<file path="config.mk">
export PLATFORM = ihp-sg13g2
export DESIGN_NAME = mem_lane_align
export DESIGN_NICKNAME = d
export VERILOG_FILES = /design/src/rtl/core_pkg.sv /design/src/rtl/mem_lane_align.sv
export SDC_FILE = /design/constraint.sdc
export NUM_CORES = 1
export LEC_CHECK = 0
export BUFFER_PORTS_ARGS = -buffer_cell sg13g2_buf_2
export CORE_AREA = 18 18 81 84
export DETAILED_ROUTE_END_ITERATION = 10
export DIE_AREA = 0 0 99 102
export GPL_ROUTABILITY_DRIVEN = 0
export GPL_TIMING_DRIVEN = 0
export PLACE_DENSITY = 0.8
export SLEW_MARGIN = 25
export SYNTH_ARGS = -nofsm -noshare
export SYNTH_HDL_FRONTEND = slang
export SYNTH_SLANG_ARGS = --single-unit
</file>
<file path="constraint.sdc">
create_clock -name vclk -period 1.4
set_clock_uncertainty 0.15 [all_clocks]
set_input_delay 0.21 -clock vclk [all_inputs]
set_output_delay 0.21 -clock vclk [all_outputs]
set_load 0.01 [all_outputs]
</file>
<file path="src/rtl/core_pkg.sv">
// Shared types and funct3 codes for the core's memory path.
// Holds the bridge FSM encoding, the APB request payload and the lane helpers.
package core_pkg;

    localparam int unsigned XLEN   = 32;
    localparam int unsigned STRB_W = XLEN / 8;

    typedef enum logic [1:0] {
        ST_IDLE   = 2'd0,
        ST_SETUP  = 2'd1,
        ST_ACCESS = 2'd2,
        ST_DONE   = 2'd3
    } bridge_state_e;

    localparam logic [2:0] F3_LB  = 3'b000;
    localparam logic [2:0] F3_LH  = 3'b001;
    localparam logic [2:0] F3_LW  = 3'b010;
    localparam logic [2:0] F3_LBU = 3'b100;
    localparam logic [2:0] F3_LHU = 3'b101;
    localparam logic [2:0] F3_SB  = 3'b000;
    localparam logic [2:0] F3_SH  = 3'b001;
    localparam logic [2:0] F3_SW  = 3'b010;

    typedef struct packed {
        logic [XLEN-1:0]   paddr;
        logic              pwrite;
        logic [XLEN-1:0]   pwdata;
        logic [STRB_W-1:0] pstrb;
    } apb_req_t;

    // Unsupported size codes and misaligned halves/words never reach the bus.
    function automatic logic access_fault(input logic [2:0] f3, input logic [1:0] lo);
        logic fault;
        case (f3)
            F3_LB, F3_LBU: fault = 1'b0;
            F3_LH, F3_LHU: fault = lo[0];
            F3_LW:         fault = |lo;
            default:       fault = 1'b1;
        endcase
        return fault;
    endfunction

    function automatic logic [STRB_W-1:0] lane_strb(input logic [2:0] f3, input logic [1:0] lo);
        logic [STRB_W-1:0] strb;
        case (f3)
            F3_SB, F3_LBU: strb = 4'b0001 << lo;
            F3_SH, F3_LHU: strb = 4'b0011 << {lo[1], 1'b0};
            F3_SW:         strb = 4'b1111;
            default:       strb = 4'b1111;
        endcase
        return strb;
    endfunction

    function automatic logic [XLEN-1:0] lane_wdata(input logic [2:0] f3, input logic [XLEN-1:0] wd);
        logic [XLEN-1:0] data;
        case (f3)
            F3_SB, F3_LBU: data = {4{wd[7:0]}};
            F3_SH, F3_LHU: data = {2{wd[15:0]}};
            default:       data = wd;
        endcase
        return data;
    endfunction

endpackage

</file>
<file path="src/rtl/mem_lane_align.sv">
// Moves the addressed load lane down to bit 0 and applies sign/zero extension.
module mem_lane_align
    import core_pkg::*;
(
    input  logic [XLEN-1:0] rdata,
    input  logic [1:0]      addr_lo,
    input  logic [2:0]      funct3,
    output logic [XLEN-1:0] data_c
);

    logic [XLEN-1:0] shifted;

    always_comb begin
        shifted = rdata >> {addr_lo, 3'b000};
        data_c  = '0;
        case (funct3)
            F3_LB:   data_c = {{24{shifted[7]}}, shifted[7:0]};
            F3_LH:   data_c = {{16{shifted[15]}}, shifted[15:0]};
            F3_LW:   data_c = shifted;
            F3_LBU:  data_c = {24'h0, shifted[7:0]};
            F3_LHU:  data_c = {16'h0, shifted[15:0]};
            default: data_c = '0;
        endcase
    end

endmodule

</file>
==> flow_summary.ini, run 1 <==
[routing]
drt-pass1-iter-count = 4
metal3RoutedLength_mm = 2.41
remaining_routing_drc_violations = 0
route.metal4.wl_um = 268
routedWlPerCell_um = 25.1
route.vias.total = 1209
drt_wl_total_mm = 5.42
detail-route-antenna-nets = 0
metal2_length_mm = 2.74
post_drt_via_cell_ratio = 5.60
drtIter0Drc = 134

[synthesis]
post_synth_instance_area_mm2 = 0.00141
synth_cell_types = 21
synth_cells = 124
yosys.area.top_type_share = 0.334
synthesis.nets = 161
synth.avg_cell_area_um2 = 11.4
synth-seq-area-share = 0
synthMostInstantiatedCell = nand2_1
yosysTopAreaCell = mux2_1
yosysWarnings = 0
ys_top_cells_by_area = mux2_1 (33%), nand2_1 (20%), a22oi_1 (11%), nand2_2 (7.7%), buf_16 (6.4%)
post_synth_most_frequent_cells = nand2_1 (39), mux2_1 (26), a22oi_1 (14)

[place]
preCtsSetupSlack_ns = -0.569
dpl-instance-area_mm2 = 0.00209
buffer_ports.inserted = 68
dp.final_hpwl_mm = 4.26

[die]
top_level_ports = 69
core_area_mm2 = 0.00401
taps = 0
die_area_mm2 = 0.0101
rows = 17
floorplan.die.width_um = 99
floorplan.initialDensity = 0.352
floorplan.die.height_um = 102

[power]
netSwitchingPower_mw = 0.139
power.group.top = combinational cells
pg_seq_mw = 0
max-vdd-ir-drop_mv = 0.878
power.combinational.fraction = 1.000
power.density_mw_per_mm2 = 128
power.share.switching = 0.448
cell_internal_pwr_mw = 0.171
pwr-share-seq = 0
total_leakage_power_nw = 121
pg_comb_mw = 0.310
totalPowerFinal_mw = 0.310

[setup_path]
worst_path_most_repeated_cell = buf_16
worst_path_max_delay_cell = a221oi_1
worstSetupEndpointType = output pin
cp.required_ns = 1.04
crit_cells = 10
highest_cell_delay_on_the_worst_timing_path_ns = 0.18
critical_path.top_delay_family = buffers and inverters
worst_setup_path_start_kind = input port
number_of_buffers_and_inverters_on_the_critical_path = 6
crit_path_cell_trace = buf_16 -> buf_16 -> mux2_1 -> mux2_1 -> a221oi_1 -> buf_4 -> buf_16 -> buf_16 -> nand2_2 -> buf_8
critical_path_peak_fanout = 8
crit_end = data_c[22]
worstPathArrival_ns = 1.23
timing_worst_setup_path_type = in2out
critPathLaunch = addr_lo[0]

[run_status]
violations_in_the_final_reports = negative setup slack
run_status = finished, violations left

[sta]
finalWorstPathRequiredPeriod_ns = 1.59
rsz0062_at_grt = yes
tightest_slew_ns = 0.181
fin_setup_tns_ns = -2.95
fmaxAchievable_mhz = 630
fin_hold_ws_ns = 0.504
number_of_max_fanout_violations_in_the_final_report = 0
finalSetupViolCount = 28
hold_violations = 0
relSlewSlack = 0.928
drv_slew = 0
post-route-worst-setup-slack_ns = -0.187
timing.final.crit_share = 1.13

[grt]
global_route.usage.total = 0.0686
grt_pass1_wl_mm = 7.82
grt_pass1_vias = 1170
antenna_found_initial = 0
largest_net_degree_at_the_start_of_global_routing = 9
grt.overflow.total = 0

[final_layout]
layout.cell_area.non_filler_mm2 = 0.00243
ff_latch_area_um2 = 0
drive_gt1_frac = 0.495
count_of_flip_flops_and_latches = 0
layout_clock_buffers = 0
areaGrowthSynthToFinish_pct = 72.0
num-nets-final = 255
insertedDiodeCount = 0

[hold_path]
worst_min_path_class = in2out

[job]
drv_cap = 0
through the flow:
| step | utilization | instances |
|---|---|---|
| final | 0.605 | 216 |
| after global routing | 0.605 | 216 |
| after CTS | 0.573 | 213 |
| after detailed placement | 0.522 | 201 |
| after global placement | 0.506 | 192 |
| after floorplan | - | 124 |
power groups by stage:
stage / Sequential [mW] / Clock, mW / Combinational (mW)
floorplan: 0 / 0 / 0.145
global placement: 0 / 0 / 0.256
detailed placement: 0 / 0 / 0.264
CTS: 0 / 0 / 0.290
global route: 0 / 0 / 0.333
how the worst min path moves through the flow:
| stage | start | to | cells after the start |
|---|---|---|---|
| 3_3_place_gp | rdata[31] | data_c[31] | 4 |
| 2_1_floorplan | rdata[24] | data_c[24] | 2 |
| 6_report | rdata[31] | data_c[31] | 4 |
| 5_1_grt | rdata[31] | data_c[31] | 4 |
| 3_5_place_dp | rdata[31] | data_c[31] | 4 |
| 4_1_cts | rdata[31] | data_c[31] | 4 |
metal layers:
layer | GRT usage | share of wire
Metal2 | 0.174 | 0.51
Metal3 | 0.107 | 0.44
Metal4 | 0 | 0.049
Metal5 | 0 | 0
tightest hold or removal path: stages:
cell and delay, ns:
buf_2 0.06, nand2_1 0.06, nand2_2 0.04, buf_2 0.08
placed cells by master (no fill, tap or decap):
cell	Yosys	routed
inv_1	4	4
buf_1	6	17
o21ai_1	7	7
buf_2	1	72
mux2_2	0	1
a21oi_2	0	1
buf_16	2	4
nor4_1	1	1
a221oi_1	1	1
nor3_2	1	2
nor2b_1	1	1
nor4_2	1	1
buf_4	1	4
nand2b_1	1	1
mux2_1	26	25
nand2_1	39	33
and2_1	1	1
nand2_2	10	16
buf_8	0	5
nor3_1	3	2
nor2_2	0	1
a22oi_1	14	14
or2_1	1	1
a21oi_1	2	1
layout make-up:
| class | instances | area [um2] |
|---|---|---|
| Multi-Input combinational cell | 110 | 1270 |
| Fill cell | 236 | 1580 |
| Inverter | 4 | 21.8 |
| Timing Repair Buffer | 93 | 965 |
| Buffer | 9 | 169 |
logic make-up (layout without fill, tap and decap cells):
logic type,after synthesis,after routing,synth area share
multiplexers,26,26,0.334
AND/OR/NAND/NOR,60,60,0.363
AO/OA/AOI/OAI,24,24,0.176
buffers and inverters,14,106,0.127
what timing repair did:
action,in CTS,in global routing
setup endpoints to repair,30,30
hold buffers,0,0
gates resized for setup,16,20
setup buffers,14,5
pin swaps,3,3
Power figures use the tool's default switching activity.
==> inputs of run 2 (changes only) <==
--- a/config.mk
+++ b/config.mk
@@ -6,9 +6,9 @@
 export NUM_CORES = 1
 export LEC_CHECK = 0
 export BUFFER_PORTS_ARGS = -buffer_cell sg13g2_buf_2
-export CORE_AREA = 18 18 81 84
+export CORE_AREA = 22 22 85 88
 export DETAILED_ROUTE_END_ITERATION = 10
-export DIE_AREA = 0 0 99 102
+export DIE_AREA = 0 0 107 110
 export GPL_ROUTABILITY_DRIVEN = 0
 export GPL_TIMING_DRIVEN = 0
 export PLACE_DENSITY = 0.8
==> constraint.sdc (replaced) <==
create_clock -name vclk -period 1.4
set_clock_uncertainty 0.15 [all_clocks]
set_input_delay 0.21 -clock vclk [all_inputs]
set_output_delay 0.21 -clock vclk [all_outputs]
set_load 0.02 [all_outputs]
==> run 2 against run 1 <==
  * The flow still finishes with violations (negative setup slack)
  * First-iteration DRC count is 17% lower
  * Fmax is 0.41% higher
  * Worst hold slack better by 0.0057 ns
  * Largest cell class is now non-clock buffers
  * Largest power group unchanged
  * Highest routed layer unchanged
==> flow_summary.ini, run 2 (same netlist as run 1, synthesis figures left out) <==
[run_status]
run_status = finished, violations left
violations_in_the_final_reports = negative setup slack

[routing]
drt_wl_total_mm = 6.15
routedWlPerCell_um = 28.4
remaining_routing_drc_violations = 0
post_drt_via_cell_ratio = 5.73
drt-pass1-iter-count = 4
route.vias.total = 1244
detail-route-antenna-nets = 0
drtIter0Drc = 111

[hold_path]
worst_min_path_class = in2out
holdPathEnd = data_c[27]
timing.hold.worst.start = rdata[27]
hold_depth = 4

[setup_path]
cp.required_ns = 1.04
timing_worst_setup_path_type = in2out
worst_setup_path_start_kind = input port
critical_path_peak_fanout = 8
worstPathArrival_ns = 1.22
worstSetupEndpointType = output pin

[place]
buffer_ports.inserted = 68
dp.final_hpwl_mm = 4.69
preCtsSetupSlack_ns = -0.578

[power]
power.combinational.fraction = 1.000
power.density_mw_per_mm2 = 143
total_leakage_power_nw = 120
pwr-share-seq = 0
pg_comb_mw = 0.367
power.share.switching = 0.465
power.group.top = combinational cells
netSwitchingPower_mw = 0.171
pg_seq_mw = 0
totalPowerFinal_mw = 0.368
cell_internal_pwr_mw = 0.197
max-vdd-ir-drop_mv = 1.23

[grt]
grt.overflow.total = 0
global_route.usage.total = 0.0670
antenna_found_initial = 0
grt_pass1_wl_mm = 8.59
largest_net_degree_at_the_start_of_global_routing = 9
use_metal4 = 0.00123
metal2_track_utilization_from_global_routing = 0.181
grt-busiest-layer = Metal2
grtUsagemetal3 = 0.0952
grt_pass1_vias = 1191

[die]
rows = 17
die_area_mm2 = 0.0118
floorplan.initialDensity = 0.349
top_level_ports = 69
floorplan.die.width_um = 107
taps = 0
core_area_mm2 = 0.00404
floorplan.die.height_um = 110

[final_layout]
nFillCells = 224
layout_clock_buffers = 0
drive_gt1_frac = 0.484
areaGrowthSynthToFinish_pct = 82.1
num-nets-final = 256
insertedDiodeCount = 0
layout.cells.most_common = buf_2
count_of_flip_flops_and_latches = 0
ff_latch_area_um2 = 0
mostFrequentLayoutCells = buf_2 (64), nand2_1 (39), mux2_1 (24)

[sta]
hold_violations = 0
timing.final.crit_share = 1.13
post-route-worst-setup-slack_ns = -0.181
relSlewSlack = 0.922
fin_hold_ws_ns = 0.510
tightest_slew_ns = 0.196
fmaxAchievable_mhz = 633
drv_slew = 0
finalSetupViolCount = 24
rsz0062_at_grt = yes
finalWorstPathRequiredPeriod_ns = 1.58
number_of_max_fanout_violations_in_the_final_report = 0

[job]
drv_cap = 0

[clock_tree]
ctsHoldBuffers = 0
==> run 2: stage by stage <==
| step | instance area (um2) | instances | utilization | setup TNS [ns] |
|---|---|---|---|---|
| after floorplan | 1410 | 124 | - | 0 |
| after global placement | 2030 | 192 | 0.502 | -2.73 |
| after detailed placement | 2090 | 201 | 0.518 | -10.25 |
| after CTS | 2430 | 211 | 0.600 | -2.32 |
| after global routing | 2570 | 217 | 0.636 | -4.82 |
| final | 2570 | 217 | 0.636 | -3.63 |
==> run 2: routing by layer <==
| layer | vias up | wire, um |
|---|---|---|
| Metal5 | - | 0 |
| Metal4 | 0 | 516 |
| Metal3 | 62 | 2440 |
| Metal2 | 560 | 3200 |
| Metal1 | 622 | - |
==> run 2: worst max-delay path: stages <==
cell and delay (ns):
buf_16 0.05, buf_16 0.06, mux2_1 0.15, mux2_1 0.14, a221oi_1 0.17, buf_4 0.16, buf_16 0.08, buf_16 0.07
nand2_2 0.05, buf_8 0.08
==> run 2: final cells by class <==
| cell class | instances | area, um2 | area share |
|---|---|---|---|
| Multi-Input combinational cell | 110 | 1250 | 0.487 |
| Buffer | 9 | 156 | 0.0607 |
| Timing Repair Buffer | 94 | 1140 | 0.444 |
| Inverter | 4 | 21.8 | 0.00847 |
==> run 2: repair_timing <==
| action | CTS | global route |
|---|---|---|
| pin swaps | 3 | 3 |
| endpoints found under the setup margin | 31 | 31 |
| gates resized for setup | 31 | 13 |
| setup buffers | 11 | 6 |
==> run 2: power groups by stage <==
stage,Clock [mW],Combinational (mW),Sequential (mW)
after floorplan,0,0.170,0
after global placement,0,0.284,0
after detailed placement,0,0.294,0
after CTS,0,0.343,0
after global routing,0,0.391,0
==> run 2: worst max path at each step <==
stage                from          to  depth (start not counted)  slack (ns)
2_1_floorplan  addr_lo[0]  data_c[16]                          7        0.05
3_3_place_gp    funct3[2]  data_c[29]                          7       -0.22
3_5_place_dp   addr_lo[0]  data_c[18]                         10       -0.58
4_1_cts        addr_lo[0]  data_c[18]                         10       -0.16
5_1_grt        addr_lo[0]  data_c[17]                         10       -0.24
6_report       addr_lo[0]  data_c[17]                         10       -0.18
==> inputs of run 3 (changes only) <==
--- a/config.mk
+++ b/config.mk
@@ -6,12 +6,13 @@
 export NUM_CORES = 1
 export LEC_CHECK = 0
 export BUFFER_PORTS_ARGS = -buffer_cell sg13g2_buf_2
-export CORE_AREA = 22 22 85 88
+export CORE_AREA = 18 18 81 84
 export DETAILED_ROUTE_END_ITERATION = 10
-export DIE_AREA = 0 0 107 110
+export DIE_AREA = 0 0 99 102
 export GPL_ROUTABILITY_DRIVEN = 0
 export GPL_TIMING_DRIVEN = 0
 export PLACE_DENSITY = 0.8
+export SETUP_SLACK_MARGIN = 0.4
 export SLEW_MARGIN = 25
 export SYNTH_ARGS = -nofsm -noshare
 export SYNTH_HDL_FRONTEND = slang
==> run 3 against run 2 <==
  * Design area up 5.1%
  * Die area down 14%
  * Largest power group unchanged
  * Non-clock buffer count increased by 8
  * First-iteration DRC count rose by 19%
  * The flow still finishes with violations (negative setup slack)
  * Worst setup slack worse by 0.027 ns
  * Highest routed layer unchanged
  * Clock-buffer cell count did not move
  * Wire length rose by 1.1%
  * Via count rose by 6.5%
  * Critical path depth is 4 higher
  * Critical endpoint is now data_c[15]
  * Largest cell class unchanged
  * Fmax decreased by 1.7%
==> flow_summary.ini, run 3 (same netlist as run 1, synthesis figures left out) <==
[run_status]
run_status = finished, violations left
violations_in_the_final_reports = negative setup slack

[sta]
tightest_slew_ns = 0.164
relSlewSlack = 0.934
fin_hold_ws_ns = 0.507
rsz0062_at_grt = yes
hold_violations = 0
timing.final.crit_share = 1.15
finalWorstPathRequiredPeriod_ns = 1.61
fmaxAchievable_mhz = 622
drv_slew = 0
number_of_max_fanout_violations_in_the_final_report = 0
finalSetupViolCount = 29
post-route-worst-setup-slack_ns = -0.208
fin_setup_tns_ns = -3.69

[power]
pg_seq_mw = 0
pg_comb_mw = 0.390
power.group.top = combinational cells
max-vdd-ir-drop_mv = 1.88
pwr-share-seq = 0
power.share.switching = 0.463
power.combinational.fraction = 1.000
power.density_mw_per_mm2 = 144
total_leakage_power_nw = 110
cell_internal_pwr_mw = 0.210
netSwitchingPower_mw = 0.181

[die]
top_level_ports = 69
floorplan.initialDensity = 0.352
taps = 0
floorplan.die.width_um = 99
floorplan.die.height_um = 102
core_area_mm2 = 0.00401
rows = 17
die_area_mm2 = 0.0101

[routing]
route.vias.total = 1325
metal3RoutedLength_mm = 2.42
remaining_routing_drc_violations = 0
route.metal4.wl_um = 428
drt_wl_total_mm = 6.22
routedWlPerCell_um = 27.7
post_drt_via_cell_ratio = 5.89
drt-pass1-iter-count = 4
detail-route-antenna-nets = 0
metal2_length_mm = 3.38
drtIter0Drc = 132

[final_layout]
layout.cells.most_common = buf_2
final_standard_cell_utilization_of_the_core = 0.674
layout_clock_buffers = 0
drive_gt1_frac = 0.516
insertedDiodeCount = 0
count_of_flip_flops_and_latches = 0
mostFrequentLayoutCells = buf_2 (66), nand2_1 (34), mux2_1 (25)
areaGrowthSynthToFinish_pct = 91.4
num-nets-final = 264
nFillCells = 219
ff_latch_area_um2 = 0
fin_cells = 225

[place]
placed_cells_incl_taps = 201
preCtsSetupSlack_ns = -0.565
dp.final_hpwl_mm = 4.41
buffer_ports.inserted = 68

[hold_path]
timing.hold.worst.start = rdata[29]
worst_min_path_class = in2out
hold_depth = 4
holdPathEnd = data_c[29]

[grt]
largest_net_degree_at_the_start_of_global_routing = 9
grt_pass1_wl_mm = 8.47
grt_pass1_vias = 1212
global_route.usage.total = 0.0754
antenna_found_initial = 0
grt.overflow.total = 0

[setup_path]
worstSetupEndpointType = output pin
worst_setup_path_start_kind = input port
critical_path_peak_fanout = 4
worstPathArrival_ns = 1.25
timing_worst_setup_path_type = in2out
cp.required_ns = 1.04

[job]
drv_cap = 0
## run 3: repair_timing
action / 4_1_cts / 5_1_grt
pin swaps: 8 / 6
hold buffers: 0 / 0
setup buffers: 12 / 12
resized for setup: 47 / 11
endpoints found under the setup margin: 32 / 32
hold endpoints to repair: 0 / 0
## run 3: worst max-delay path, stage by stage
cell and delay, ns:
buf_16 0.06, buf_16 0.07, buf_2 0.08, nor2b_1 0.06
mux2_1 0.14, buf_1 0.09, buf_1 0.07, buf_1 0.08
buf_1 0.07, buf_1 0.07, buf_1 0.07, nand2b_1 0.06
nand2_2 0.04, buf_8 0.07
## run 3: worst max path at each step
stage,from,end,slack (ns),depth (start not counted)
2_1_floorplan,addr_lo[0],data_c[16],0.06,7
3_3_place_gp,funct3[2],data_c[29],-0.21,7
3_5_place_dp,addr_lo[0],data_c[17],-0.57,10
4_1_cts,addr_lo[0],data_c[17],-0.17,10
5_1_grt,addr_lo[0],data_c[15],-0.27,14
6_report,addr_lo[0],data_c[15],-0.21,14
## run 3: cell type report
| class | instances | area, um2 | share of cell area |
|---|---|---|---|
| repair buffers | 101 | 1190 | 0.439 |
| inverters | 4 | 23.6 | 0.00873 |
| multi-input cells | 110 | 1280 | 0.473 |
| plain buffers | 10 | 214 | 0.0792 |
## run 3: through the flow
stage	cell area (um2)	power (mW)
2_1_floorplan	1420	0.170
3_3_place_gp	2030	0.282
3_5_place_dp	2100	0.292
4_1_cts	2540	0.357
5_1_grt	2700	0.414
6_report	2700	0.390
## run 3: per-layer routing
metal	vias up	part of all wire	global-route usage
Metal5	-	0	0
Metal4	0	0.069	0.00188
Metal1	643	-	-
Metal3	67	0.39	0.107
Metal2	615	0.54	0.203
## run 3: power by group through the flow
stage | sequential, mW | combinational (mW) | clock [mW]
after detailed placement | 0 | 0.292 | 0
after CTS | 0 | 0.357 | 0
after global routing | 0 | 0.414 | 0
after floorplan | 0 | 0.170 | 0
after global placement | 0 | 0.282 | 0
